===== src/rtl/shift_unit.sv =====
// Purpose  : multi-cycle SLL/SRL/SRA/ROR unit on a WIDTH-bit operand, up to STEP bits per clock.
// Latency  : 1 edge for shamt 0, otherwise 1 + ceil(shamt/STEP) edges from accept to out_valid.
// Backpres : in_ready only in IDLE; DONE holds result/carry/zero stable until out_ready.
//
// Ports:
//   Clock, Reset_n            - rising-edge clock, async active-low reset
//   in_valid/in_ready         - operand handshake (in_data, in_shamt, in_mode)
//   out_valid/out_ready       - result handshake (out_data, out_carry, out_zero)
//   in_mode                   - 00 SLL, 01 SRL, 10 SRA, 11 ROR
//
// Build option: define SHIFT_UNIT_ROTATE_EN to build the rotate datapath.
// Without it, mode 11 executes exactly as SRL.
module shift_unit #(
    parameter int WIDTH = 16,
    parameter int STEP  = 1,
    localparam int SW   = $clog2(WIDTH)
) (
    input  logic             Clock,
    input  logic             Reset_n,
    input  logic             in_valid,
    output logic             in_ready,
    input  logic [WIDTH-1:0] in_data,
    input  logic [SW-1:0]    in_shamt,
    input  logic [1:0]       in_mode,
    output logic             out_valid,
    input  logic             out_ready,
    output logic [WIDTH-1:0] out_data,
    output logic             out_carry,
    output logic             out_zero
);

    localparam logic [1:0] S_IDLE  = 2'd0;
    localparam logic [1:0] S_SHIFT = 2'd1;
    localparam logic [1:0] S_DONE  = 2'd2;

    localparam logic [1:0] M_SLL = 2'b00;
    localparam logic [1:0] M_SRA = 2'b10;
`ifdef SHIFT_UNIT_ROTATE_EN
    localparam logic [1:0] M_ROR = 2'b11;
`endif

    // remaining never exceeds WIDTH-1, so a per-cycle step of WIDTH behaves
    // exactly like WIDTH-1 and the clamped value fits in SW bits.
    localparam int           STEP_C = (STEP < WIDTH) ? STEP : WIDTH - 1;
    localparam logic [SW-1:0] STEP_K = SW'(STEP_C);

    logic [1:0]       state;
    logic [WIDTH-1:0] data_r;
    logic [1:0]       mode_r;
    logic             sign_r;
    logic [SW-1:0]    remaining;
    logic             carry_r;
    logic             zero_r;

    logic [SW-1:0]    k;
    logic [WIDTH:0]   ext_l;
    logic [WIDTH:0]   ext_r;
    logic [WIDTH-1:0] fill;
    logic [WIDTH-1:0] nxt_data;
    logic             nxt_carry;

    assign in_ready  = (state == S_IDLE);
    assign out_valid = (state == S_DONE);
    assign out_data  = data_r;
    assign out_carry = carry_r;
    assign out_zero  = zero_r;

    // One shift step of k bits. The extra bit on each side of the extended
    // vectors catches the last bit shifted out, which becomes the carry.
    always_comb begin
        k         = (remaining > STEP_K) ? STEP_K : remaining;
        ext_l     = {1'b0, data_r} << k;
        ext_r     = {data_r, 1'b0} >> k;
        fill      = ~({WIDTH{1'b1}} >> k);
        nxt_data  = ext_r[WIDTH:1];
        nxt_carry = ext_r[0];
        case (mode_r)
            M_SLL: begin
                nxt_data  = ext_l[WIDTH-1:0];
                nxt_carry = ext_l[WIDTH];
            end
            M_SRA: begin
                // Fill from the sign captured at accept, not the working value.
                nxt_data  = ext_r[WIDTH:1] | (sign_r ? fill : '0);
                nxt_carry = ext_r[0];
            end
`ifdef SHIFT_UNIT_ROTATE_EN
            M_ROR: begin
                // Low k bits wrap to the top; the last bit moved lands in the
                // MSB, so it matches the bit that falls out of ext_r.
                nxt_data  = ext_r[WIDTH:1] | (data_r << (WIDTH - int'(k)));
                nxt_carry = ext_r[0];
            end
`endif
            default: begin
                nxt_data  = ext_r[WIDTH:1];
                nxt_carry = ext_r[0];
            end
        endcase
    end

    always_ff @(posedge Clock or negedge Reset_n) begin
        if (!Reset_n) begin
            state     <= S_IDLE;
            data_r    <= '0;
            mode_r    <= '0;
            sign_r    <= 1'b0;
            remaining <= '0;
            carry_r   <= 1'b0;
            zero_r    <= 1'b0;
        end else begin
            case (state)
                S_IDLE: begin
                    if (in_valid) begin
                        data_r    <= in_data;
                        mode_r    <= in_mode;
                        sign_r    <= in_data[WIDTH-1];
                        remaining <= in_shamt;
                        carry_r   <= 1'b0;
                        zero_r    <= (in_data == '0);
                        state     <= (in_shamt == '0) ? S_DONE : S_SHIFT;
                    end
                end
                S_SHIFT: begin
                    data_r    <= nxt_data;
                    carry_r   <= nxt_carry;
                    zero_r    <= (nxt_data == '0);
                    remaining <= remaining - k;
                    if (remaining == k) begin
                        state <= S_DONE;
                    end
                end
                S_DONE: begin
                    if (out_ready) begin
                        state <= S_IDLE;
                    end
                end
                default: state <= S_IDLE;
            endcase
        end
    end

endmodule


===== config.mk =====
export PLATFORM = asap7
export DESIGN_NAME = shift_unit
export DESIGN_NICKNAME = d
export VERILOG_FILES = /design/src/rtl/shift_unit.sv
export SDC_FILE = /design/constraint.sdc
export NUM_CORES = 1
export LEC_CHECK = 0
export BUFFER_PORTS_ARGS = -buffer_cell BUFx2_ASAP7_75t_R
export CORE_UTILIZATION = 45
export CORNER = BC
export DETAILED_ROUTE_END_ITERATION = 6
export GPL_TIMING_DRIVEN = 1
export PLACE_DENSITY = 0.75
export SYNTH_ARGS = -nofsm -noshare
export SYNTH_HDL_FRONTEND = slang
export SYNTH_SLANG_ARGS = --single-unit

===== constraint.sdc =====
# times in ps, capacitances in fF
create_clock -name Clock -period 180 [get_ports Clock]
set_input_delay 36 -clock Clock [delete_from_list [all_inputs] [get_ports Clock]]
set_output_delay 36 -clock Clock [all_outputs]
set_load 2 [all_outputs]

# Yosys cells after proc, flatten, opt, wreduce, memory -nomap -nowiden
# Index checks and enable logic that the tools add are counted.
dict set report word_totals {
  register_bits 27
  input_bits 26
  out_inout_bits 20
  word_cells 47
}
dict set report op_classes {
  addsub 1
  order_cmp 1
  n_eq_ne 7
  shifts 3
  mux 17
  n_bitwise 2
  n_reduce_logical 9
}
# op n
set op_table {}
lappend op_table {{16-bit case mux with 2 select lines} 2}
lappend op_table {{16-bit zero test} 2}
lappend op_table {{16-bit 2-to-1 mux} 2}
lappend op_table {{16-bit by 4-bit left shift with 17-bit output} 1}
lappend op_table {{17-bit by 4-bit >> shifter with 17-bit output} 1}
lappend op_table {{16-bit NOT} 1}
lappend op_table {{16-bit bitwise OR} 1}
lappend op_table {{16-bit by 4-bit >> shifter with 16-bit output (first input constant)} 1}
lappend op_table {{2-bit 2-to-1 mux} 4}
lappend op_table {{4-bit 2-to-1 mux} 2}
lappend op_table {{4-bit case mux with 2 select lines} 1}
lappend op_table {{2-bit case mux with 3 select lines} 1}
lappend op_table {{2-bit == test (second input constant)} 2}
lappend op_table {{4-bit == test} 1}
lappend op_table {{4-bit by 1-bit > comparator with 1-bit output (second input constant)} 1}
lappend op_table {{2-bit zero test} 2}
lappend op_table {{4-bit zero test} 1}
lappend op_table {{2-bit inequality test (second input constant)} 2}
lappend op_table {{1-bit case mux with 2 select lines} 2}
lappend op_table {{2-bit AND reduction} 2}
lappend op_table {{4-bit subtractor} 1}
lappend op_table {{1-bit 2-to-1 mux} 3}
lappend op_table {{3-bit AND reduction} 1}
lappend op_table {{2-bit by 1-bit == test with 1-bit output (second input constant)} 1}
lappend op_table {{2 further kinds} 2}

# Logic depth before layout (Yosys ltp)
# Gate-level depths: netlist (run 1).
dict set report logic_depth {
  word_depth 9
  depth_mapped 8
  depth_no_buf 6
}

# Worst setup path before layout (run 1)
# Ideal clock, no wire load.
dict set report synth_path {
  path_kind {reg2reg}
  startpoint {register remaining[1]}
  endpoint {register zero_r, in the netlist out_zero}
  setup_ps 14.7
  arrival_time_ps 190.4
  required_ps 165.3
  setup_slack_ps -25.1
  stages_incl_launch_ff 8
  n_path_buf 1
  period_less_slack_ps 205.1
  cell_sequence {DFFASRHQNx1 -> AND2x2 -> NAND2x2 -> BUFx2 -> OA21x2 -> AND2x2 -> AND5x1 -> OA22x2}
}
dict set report synth_between {
  elab_chain_cells 9
  word_cells_on_any_way 11
  classes_between {1 x order compare; 3 x shift; 4 x mux; 2 x bitwise; 1 x reduce/logical}
}
# item line
set synth_rtl {}
lappend synth_rtl {{start: declaration} 51} ;# logic [SW-1:0] remaining;
lappend synth_rtl {{start signal: assignment} 118} ;# remaining <= in_shamt;
lappend synth_rtl {{start signal: assignment} 128} ;# remaining <= remaining - k;
lappend synth_rtl {{4-bit by 1-bit > comparator with 1-bit output} 71} ;# k = (remaining > STEP_K) ? STEP_K : remaining;
lappend synth_rtl {{4-bit 2-to-1 mux (*)} 71}
lappend synth_rtl {{16-bit by 4-bit >> shifter with 16-bit output} 74} ;# fill = ~({WIDTH{1'b1}} >> k);
lappend synth_rtl {{16-bit NOT} 74}
lappend synth_rtl {{16-bit 2-to-1 mux} 84} ;# nxt_data = ext_r[WIDTH:1] | (sign_r ? fill : '0);
lappend synth_rtl {{16-bit bitwise OR} 84}
lappend synth_rtl {{16-bit case mux with 2 select lines (*)} 77} ;# case (mode_r)
lappend synth_rtl {{16-bit zero test (*)} 127} ;# zero_r <= (nxt_data == '0);
lappend synth_rtl {{1-bit case mux with 2 select lines (*)} 112} ;# case (state)
lappend synth_rtl {{end signal: assignment} 120} ;# zero_r <= (in_data == '0);
lappend synth_rtl {{end signal: assignment} 127}
lappend synth_rtl {{end: declaration} 53} ;# logic zero_r;
# Mark *: on every way between the ends. The rest lies on a longest branch, timed or not.
# A chain may end at the register's enable or synchronous reset.

# Worst setup path in the final report (run 1)
dict set report layout_path {
  startpoint {register mode_r[1]}
  endpoint {register zero_r, in the netlist out_zero}
}
dict set report layout_between {
  elab_chain_cells 4
  word_cells_on_any_way 5
  classes_between {1 x eq/ne; 2 x mux; 2 x reduce/logical}
}
# item line
set layout_rtl {}
lappend layout_rtl {{start: declaration} 49} ;# logic [1:0] mode_r;
lappend layout_rtl {{start signal: assignment} 116} ;# mode_r <= in_mode;
lappend layout_rtl {{2-bit == test or 2-bit zero test (tied branches)} 77}
lappend layout_rtl {{16-bit case mux with 2 select lines (*)} 77}
lappend layout_rtl {{16-bit zero test (*)} 127}
lappend layout_rtl {{1-bit case mux with 2 select lines (*)} 112}
# Marks and branches as above.

==> flow_metrics.py, run 1 <==
metrics = {
    "synthesis": {
        "syn_inst": 211,
        "synth_warnings": 1,
        "avgSynthCellArea_um2": 0.132,
        "synth_comb_area_leader": "compound AO/OA/AOI/OAI gates",
        "synthSimpleGateAreaFrac_pct": 18.9,
        "ys_ff_latch": 27,
        "seq_area_frac_synth_pct": 36.6,
        "synth-adder-area-share_pct": 0,
        "synth-main-ff-cell": "DFFASRHQNx1",
        "syn_area_um2": 27.9,
        "synthArstFlopShare_pct": 100,
        "synthXorXnorAreaFrac_pct": 0,
        "synth.distinct_cells": 32,
        "synth-compound-area-share_pct": 33.5,
    },
    "route": {
        "drt_iter0_markers": 70,
        "ant_nets": 0,
        "wl_um": 763,
        "first_pass_iters": 4,
        "viasPerCell": 6.93,
        "avgRoutedWirePerCell_um": 2.01,
        "drcViolationCount": 0,
        "vias": 2625,
    },
    "timing": {
        "finalClockSkew_ps": 3.47,
        "worst_slew_pin_slew_ps": 92.4,
        "post-route-min-period_ps": 215,
        "timing.fmax_mhz": 4660,
        "setup_viol": 7,
        "maxSlewViolCount": 0,
        "hold_viol_final": 0,
        "final.setup.worst_slack_ps": -34.5,
        "grt_setup_unrepaired": "true",
        "slew_headroom_pct": 71.1,
        "min_period_over_period_pct": 119,
    },
    "global_route": {
        "grt_pass1_wl_um": 1180,
        "grt_max_degree": 28,
        "track_usage_pct": 9.56,
        "overflow": 0,
        "grt_pass1_vias": 2412,
    },
    "clock_tree": {
        "htree_levels": 1,
        "cts-root-buf": "BUFx2",
        "clockBufferDepth": 2,
        "cts.sinks": 27,
        "tritoncts": "done",
        "clkLatencyLatePin_ps": 38,
        "cts-buffers-inserted": 3,
        "clk_pin_slew_ps": 34,
    },
    "placement": {
        "dp.cells": 368,
        "dp_hpwl_um": 603,
        "place_congestion": 0.609,
        "portBuffers": 45,
    },
    "status": {
        "failed_checks": "setup timing",
        "outcome": "finished with violations",
    },
    "critical_path": {
        "worst_ep_required_time_ps": 207,
        "worstPathArrival_ps": 241,
        "critPathMaxFanout": 9,
        "cp-end-kind": "register",
        "r2r_start": "mode_r[1]",
        "crit_path_start_kind": "register",
        "worstSetupStartpoint": "mode_r[1]",
        "crit_type": "register to register",
    },
    "cells_and_area": {
        "syn_to_final_growth_pct": 36.1,
        "regArea_um2": 10.2,
        "layout.cells.non_filler": 379,
        "multi_input_area_um2": 14.8,
        "drive_gt1_share_pct": 42.7,
        "diodes": 0,
        "num-nets-final": 350,
        "fillCellCount": 360,
    },
    "power_and_ir_drop": {
        "vdd_drop_max_mv": 13.3,
        "p_leak_uw": 0.0194,
        "p_total_uw": 2290,
        "power.density_nw_per_um2": 60400,
    },
    "floorplanning": {
        "rows": 28,
        "io-pin-count": 46,
        "dieHeight_um": 9.88,
        "die_area_um2": 97.6,
        "core-area_um2": 59.2,
        "fp.dieW_um": 9.88,
        "start_util_pct": 47.2,
    },
    "flow_run": {
        "maxCapViolCount": 0,
    },
    "hold_path": {
        "hold_class": "primary input to asynchronous set/reset pin",
    },
}
-- final cells by class --
class	count	share of cell area [%]
tie	27	3.11
tap	56	4.30
inverter	34	3.95
clock buffer	4	0.767
timing repair buffer	97	22.1
sequential	27	26.9
multi-input combinational	134	38.9
-- Yosys cell counts (2+ instances only) --
cell type | n | share of area [%]
OAI21x1 | 8 | 3.3
AO221x1 | 8 | 4.2
AO21x1 | 19 | 5.9
DFFASRHQNx1 | 27 | 37
OR5x1 | 3 | 1.3
OA21x2 | 11 | 4.0
BUFx2 | 8 | 2.1
OA22x2 | 3 | 1.6
OA222x2 | 4 | 2.5
AND3x1 | 19 | 5.9
AO32x1 | 8 | 3.3
NAND2x2 | 2 | 1.0
NOR2x1 | 3 | 0.94
AOI21x1 | 4 | 1.7
OR4x1 | 2 | 0.73
OR3x1 | 4 | 1.3
AND2x2 | 11 | 3.4
NAND2x1 | 6 | 1.9
BUFx6f | 5 | 2.6
AND5x1 | 5 | 2.1
AOI22x1 | 5 | 2.6
INVx1 | 34 | 5.3
AOI211x1 | 2 | 1.3
AO22x1 | 2 | 0.94
-- final timing paths --
check | end | slack [ps] | cells after the start
max in group asynchronous | out_data[6] | 152 | 1
min in group Clock | state[1] | 10 | 3
worst max register to register | out_zero | -35 | 7
worst max-delay path | out_zero | -35 | 7
worst min register to register | out_data[15] | 44 | 1
worst min-delay path | state[1] | 3 | 1
-- power breakdown --
part	switching, uW	leakage [uW]	internal (uW)
Combinational	796	0.0161	904
Clock	70.2	0.000174	30.0
Sequential	98.8	0.00321	396
-- state kept, by name, indices dropped and copies added, names as in the netlist --
name,flops
sign_r,1
out_carry,1
out_zero,1
state,2
remaining,4
out_data,16
mode_r,2
-- kinds of logic after synthesis --
group | count (synthesis)
AO/OA/AOI/OAI | 78
buffers and inverters | 49
flip-flops | 27
other | 1
AND/OR/NAND/NOR | 56
-- per-layer routing --
layer  track usage, %  wire, um  part of all wire [%]  up-vias
M7                  0         0                     0        -
M1                  -         -                     -      971
M2               20.0       254                    33     1410
M6                  0         0                     0        0
M4               3.02        96                    13       34
M5               3.32        32                   4.2        0
M3               20.0       380                    50      210
-- critical path: stages (launching register included) --
cell and delay [ps]:
DFFASRHQNx1 59, BUFx6f 21, AND3x1 18, AO21x1 14, AND5x1 31, OA22x2 17
AND5x1 25, OA22x2 16
-- metrics by stage --
stage | setup slack (ps) | hold slack [ps] | area (um^2) | TNS, ps | util, %
after CTS | -32.4 | 6.64 | 37.6 | -82.0 | 63.5
after global routing | -36.5 | 5.30 | 38.0 | -103 | 64.2
after floorplan | -23.0 | 19.1 | 29.2 | -27.1 | -
after detailed placement | -27.8 | 43.4 | 36.8 | -46.7 | 62.2
final | -34.5 | 3.32 | 38.0 | -76.3 | 64.2
after global placement | -25.6 | 43.2 | 36.8 | -40.4 | 62.2
-- timing repair --
action / in CTS / in global routing
pin swaps: 3 / 6
hold buffers: 0 / 0
resized for setup: 5 / 6
cloned: 1 / 0
setup endpoints to repair: 9 / 13
setup buffers: 3 / 3
-- cells in the final DEF, fill, tap and decap left out, drive strengths merged --
master / instances
AO221: 8
OA211: 1
OR3: 4
AO32: 8
AOI211: 2
AND4: 1
OAI21: 8
TIEHI: 27
OA21: 11
AO211: 1
DFFASRHQN: 27
AOI21: 4
OA33: 1
AO21: 20
AO22: 2
OR5: 3
OA22: 3
NOR2: 3
INV: 34
BUF: 101
OR4: 2
AND3: 19
OA222: 4
AND2: 11
AOI22: 5
AND5: 5
NAND2: 8
Note: power is estimated with default switching activity, not from simulation.
==> run 2: changes to the inputs <==
--- a/config.mk
+++ b/config.mk
@@ -6,11 +6,11 @@
 export NUM_CORES = 1
 export LEC_CHECK = 0
 export BUFFER_PORTS_ARGS = -buffer_cell BUFx2_ASAP7_75t_R
-export CORE_UTILIZATION = 45
+export CORE_UTILIZATION = 40
 export CORNER = BC
 export DETAILED_ROUTE_END_ITERATION = 6
 export GPL_TIMING_DRIVEN = 1
-export PLACE_DENSITY = 0.75
+export PLACE_DENSITY = 0.69
 export SYNTH_ARGS = -nofsm -noshare
 export SYNTH_HDL_FRONTEND = slang
 export SYNTH_SLANG_ARGS = --single-unit
==> flow_metrics.py, run 2 (synthesis gave the netlist of run 1 again) <==
metrics = {
    "placement": {
        "dp_hpwl_um": 595,
        "dpl_worst_slack_ps": -28.2,
        "placed_area_um2": 36.4,
        "place_congestion": 0.608,
        "dp.cells": 368,
        "portBuffers": 45,
    },
    "critical_path": {
        "cp_slowest_cell": "DFFASRHQNx1",
        "cp_slowest_stage_delay_ps": 56,
        "cp_num_buf_inv": 1,
        "crit_type": "register to register",
        "crit_path_start_kind": "register",
        "crit_chain": "BUFx6f > AND3x1 > AO21x1 > AND5x1 > OA22x2 > AND5x1 > OA22x2",
        "cp-end-kind": "register",
        "worstPathArrival_ps": 243,
        "worst_ep_required_time_ps": 208,
        "crit_family": "simple AND/OR/NAND/NOR gates",
        "critPathMaxFanout": 16,
    },
    "route": {
        "wl_um": 774,
        "vias": 2671,
        "ant_nets": 0,
        "first_pass_iters": 4,
        "drcViolationCount": 0,
        "avgRoutedWirePerCell_um": 2.02,
        "drt_iter0_markers": 71,
        "viasPerCell": 6.96,
    },
    "cells_and_area": {
        "drive_gt1_share_pct": 42.6,
        "largest_reg_flops": 16,
        "syn_to_final_growth_pct": 36.9,
        "num-nets-final": 351,
        "diodes": 0,
        "final_cell_mix": "BUFx2, BUFx3, INVx1",
        "layout.cells.non_filler": 384,
        "post-route-util_pct": 56.8,
        "stdcell_area_um2": 38.2,
    },
    "timing": {
        "final.setup.worst_slack_ps": -35.0,
        "post-route-min-period_ps": 215,
        "grt_setup_unrepaired": "true",
        "slew_headroom_pct": 72.0,
        "finalClockSkew_ps": 3.49,
        "worst_slew_pin_slew_ps": 89.5,
        "timing.fmax_mhz": 4650,
        "maxSlewViolCount": 0,
        "hold_viol_final": 0,
        "setup_viol": 5,
        "min_period_over_period_pct": 119,
    },
    "clock_tree": {
        "cts.sinks": 27,
        "clockBufferDepth": 2,
        "hold_buffers": 0,
        "cts-buffers-inserted": 3,
        "clk_pin_slew_ps": 37,
        "htree_levels": 1,
        "clkLatencyLatePin_ps": 40,
        "cts-root-buf": "BUFx2",
        "tritoncts": "done",
    },
    "global_route": {
        "grt_pass1_vias": 2394,
        "overflow": 0,
        "track_usage_pct": 8.60,
        "grt_pass1_wl_um": 1180,
        "grt_max_degree": 28,
    },
    "floorplanning": {
        "io-pin-count": 46,
        "dieHeight_um": 10.4,
        "core-area_um2": 67.4,
        "rows": 30,
        "fp.dieW_um": 10.4,
        "die_area_um2": 107,
        "start_util_pct": 41.5,
    },
    "power_and_ir_drop": {
        "vdd_drop_max_mv": 11.5,
        "p_leak_uw": 0.0196,
        "p_total_uw": 2300,
        "power.density_nw_per_um2": 60300,
    },
    "flow_run": {
        "maxCapViolCount": 0,
    },
    "hold_path": {
        "hold_class": "primary input to asynchronous set/reset pin",
    },
    "status": {
        "failed_checks": "setup timing",
        "outcome": "finished with violations",
    },
}
run 2: changes by cell type in the layout (fill, tap and decap cells not counted):
cell / delta
AND2x2: -1
AND2x4: +1
NAND2x1: +1
BUFx12: +1
BUFx6f: -3
BUFx3: +2
run 2: worst register-to-register path, stage by stage (launching register included):
cell and delay (ps):
DFFASRHQNx1 56, BUFx6f 22, AND3x1 23, AO21x1 13
AND5x1 31, OA22x2 18, AND5x1 25, OA22x2 17
run 2: path summary, 6_finish.rpt:
check / slack (ps) / depth (start not counted) / start / end
max: -35 / 7 / mode_r[0] / out_zero
min: 3 / 1 / Reset_n / out_data[9]
max reg2reg: -35 / 7 / mode_r[0] / out_zero
min reg2reg: 46 / 1 / out_data[15] / out_data[15]
max in group asynchronous: 154 / 1 / Reset_n / mode_r[1]
min in group Clock: 8 / 2 / in_shamt[3] / remaining[3]
run 2: metal layers:
layer  vias up  routed length (um)  track usage [%]
M1         974                   -                -
M2        1429                 282             20.2
M3         227                 368             16.8
M4          41                  93             2.38
M5           0                  29             2.55
M6           0                   0                0
M7           -                   0                0
run 2: where the power goes:
part           switching (uW)  internal, uW
Clock                    75.4          61.1
Sequential               96.1           396
Combinational             799           877
Total                     970          1330
run 2: area by class of cell:
cell class                      count  area [um^2]
Timing Repair Buffer               97         8.19
Fill cell                         380         29.1
Tie cell                           27         1.18
Tap cell                           60         1.75
Inverter                           34         1.50
Clock buffer                        4        0.452
Multi-Input combinational cell    135         14.9
Sequential cell                    27         10.2
run 2: repair_timing:
item | CTS | global route
gates cloned | 0 | 1
endpoints found under the setup margin | 7 | 13
pin swaps | 3 | 3
setup buffers | 5 | 7
resized for setup | 5 | 4
run 2: per-stage QoR:
stage / setup TNS, ps / hold WS, ps
2_1_floorplan: -27.1 / 19.1
6_report: -64.1 / 3.05
3_5_place_dp: -45.4 / 45.4
5_1_grt: -88.1 / 5.89
3_3_place_gp: -42.8 / 45.6
4_1_cts: -53.4 / 5.38
==> run 3: changes to the inputs <==
--- a/config.mk
+++ b/config.mk
@@ -10,7 +10,8 @@
 export CORNER = BC
 export DETAILED_ROUTE_END_ITERATION = 6
 export GPL_TIMING_DRIVEN = 1
-export PLACE_DENSITY = 0.69
+export PLACE_DENSITY = 0.62
+export RECOVER_POWER = 25
 export SYNTH_ARGS = -nofsm -noshare
 export SYNTH_HDL_FRONTEND = slang
 export SYNTH_SLANG_ARGS = --single-unit
==> constraint.sdc (replaced) <==
# times in ps, capacitances in fF
create_clock -name Clock -period 200 [get_ports Clock]
set_input_delay 40 -clock Clock [delete_from_list [all_inputs] [get_ports Clock]]
set_output_delay 40 -clock Clock [all_outputs]
set_load 2 [all_outputs]
==> flow_metrics.py, run 3 (synthesis gave the netlist of run 1 again) <==
metrics = {
    "status": {
        "outcome": "finished with violations",
        "failed_checks": "setup timing",
    },
    "timing": {
        "worst_hold_slack_ps": 7.07,
        "setup_viol": 1,
        "maxSlewViolCount": 0,
        "post-route-min-period_ps": 216,
        "final.setup.worst_slack_ps": -15.6,
        "finalClockSkew_ps": 4.30,
        "worst_slew_pin_slew_ps": 91.1,
        "grt_setup_unrepaired": "true",
        "slew_headroom_pct": 71.5,
        "final.setup.tns_ps": -15.6,
        "timing.fmax_mhz": 4640,
        "hold_viol_final": 0,
        "min_period_over_period_pct": 108,
    },
    "power_and_ir_drop": {
        "p_leak_uw": 0.0189,
        "vdd_drop_max_mv": 9.85,
        "power.density_nw_per_um2": 54500,
    },
    "cells_and_area": {
        "syn_to_final_growth_pct": 34.9,
        "diodes": 0,
        "final_common_cell": "BUFx2",
        "final_cell_mix": "BUFx2, BUFx3, INVx1",
        "num-nets-final": 343,
        "largest_reg_flops": 16,
        "drive_gt1_share_pct": 41.5,
    },
    "critical_path": {
        "cp_slowest_cell": "DFFASRHQNx1",
        "worstPathArrival_ps": 242,
        "cp_num_buf_inv": 2,
        "crit_family": "simple AND/OR/NAND/NOR gates",
        "cp-end-kind": "register",
        "worst-r2r-cell-count": 8,
        "crit_path_start_kind": "register",
        "worst_ep_required_time_ps": 226,
        "critPathMaxFanout": 8,
        "r2r_setup_slack_ps": -16,
        "crit_chain": "BUFx6f > BUFx12f > AND3x1 > AOI21x1 > OR3x1 > AOI211x1 > AND5x1 > OA22x2",
        "r2r_end": "out_zero",
        "r2r_start": "mode_r[1]",
        "cp_slowest_stage_delay_ps": 56,
        "crit_type": "register to register",
    },
    "route": {
        "drcViolationCount": 0,
        "viasPerCell": 7.00,
        "avgRoutedWirePerCell_um": 2.09,
        "vias": 2632,
        "first_pass_iters": 4,
        "drt_iter0_markers": 63,
        "ant_nets": 0,
        "wl_um": 785,
    },
    "floorplanning": {
        "io-pin-count": 46,
        "core-area_um2": 67.4,
        "dieHeight_um": 10.4,
        "rows": 30,
        "die_area_um2": 107,
        "start_util_pct": 41.5,
        "fp.dieW_um": 10.4,
    },
    "clock_tree": {
        "tritoncts": "done",
        "clockBufferDepth": 2,
        "htree_levels": 1,
        "clk_pin_slew_ps": 36,
        "cts-root-buf": "BUFx2",
        "cts.sinks": 27,
        "cts-buffers-inserted": 3,
        "clkLatencyLatePin_ps": 39,
        "hold_buffers": 0,
    },
    "placement": {
        "place_congestion": 0.610,
        "dpl_worst_slack_ps": -11.5,
        "dp_hpwl_um": 609,
        "portBuffers": 45,
    },
    "hold_path": {
        "hold_class": "primary input to asynchronous set/reset pin",
    },
    "global_route": {
        "grt_pass1_wl_um": 1220,
        "grt_pass1_vias": 2442,
        "grt_max_degree": 28,
        "overflow": 0,
        "track_usage_pct": 8.91,
    },
    "flow_run": {
        "maxCapViolCount": 0,
    },
}
-- run 3: changes by cell type in the layout (fill, tap and decap cells not counted), sizes merged --
cell | before | now
BUF | 101 | 93
-- run 3: layer usage --
metal,vias to the layer above,routed length (um),track usage [%]
M1,958,-,-
M2,1380,248,18.9
M3,247,397,18.6
M4,47,98,2.27
M5,0,40,3.52
M6,0,0,0
M7,-,0,0
-- run 3: worst max-delay path by stage --
stage,depth (start not counted),end,slack [ps],from
after global routing,8,out_zero,-17,mode_r[0]
final,8,out_zero,-16,mode_r[1]
after CTS,8,out_zero,-11,mode_r[1]
after global placement,7,out_zero,-10,mode_r[1]
after detailed placement,7,out_zero,-11,mode_r[1]
after floorplan,8,out_zero,-3,mode_r[0]
-- run 3: area by class of cell --
| cell class | instances | area (um^2) |
|---|---|---|
| Inverter | 34 | 1.52 |
| Multi-Input combinational cell | 135 | 14.8 |
| Tie cell | 27 | 1.18 |
| Fill cell | 394 | 29.7 |
| Tap cell | 60 | 1.75 |
| Clock buffer | 4 | 0.452 |
| Sequential cell | 27 | 10.2 |
| Timing Repair Buffer | 89 | 7.74 |
-- run 3: stage by stage --
stage	area, um^2	total power [uW]	instances	util [%]
finish	37.7	2050	376	55.9
global route	37.7	2110	376	55.9
CTS	37.3	2010	374	55.4
detailed placement	35.9	1830	363	53.3
global placement	35.9	1820	363	53.3
floorplan	29.1	1460	237	-
-- run 3: repair_timing --
| item | 4_1_cts | 5_1_grt |
|---|---|---|
| gates resized for setup | 8 | 2 |
| pin swaps | 6 | 3 |
| setup endpoints to repair | 1 | 2 |
| setup buffers | 4 | 2 |
| gates cloned | 3 | 0 |
-- run 3: power by group --
part           internal (uW)  switching, uW
registers                356           81.5
logic                    773            724
clock network           54.9           64.5
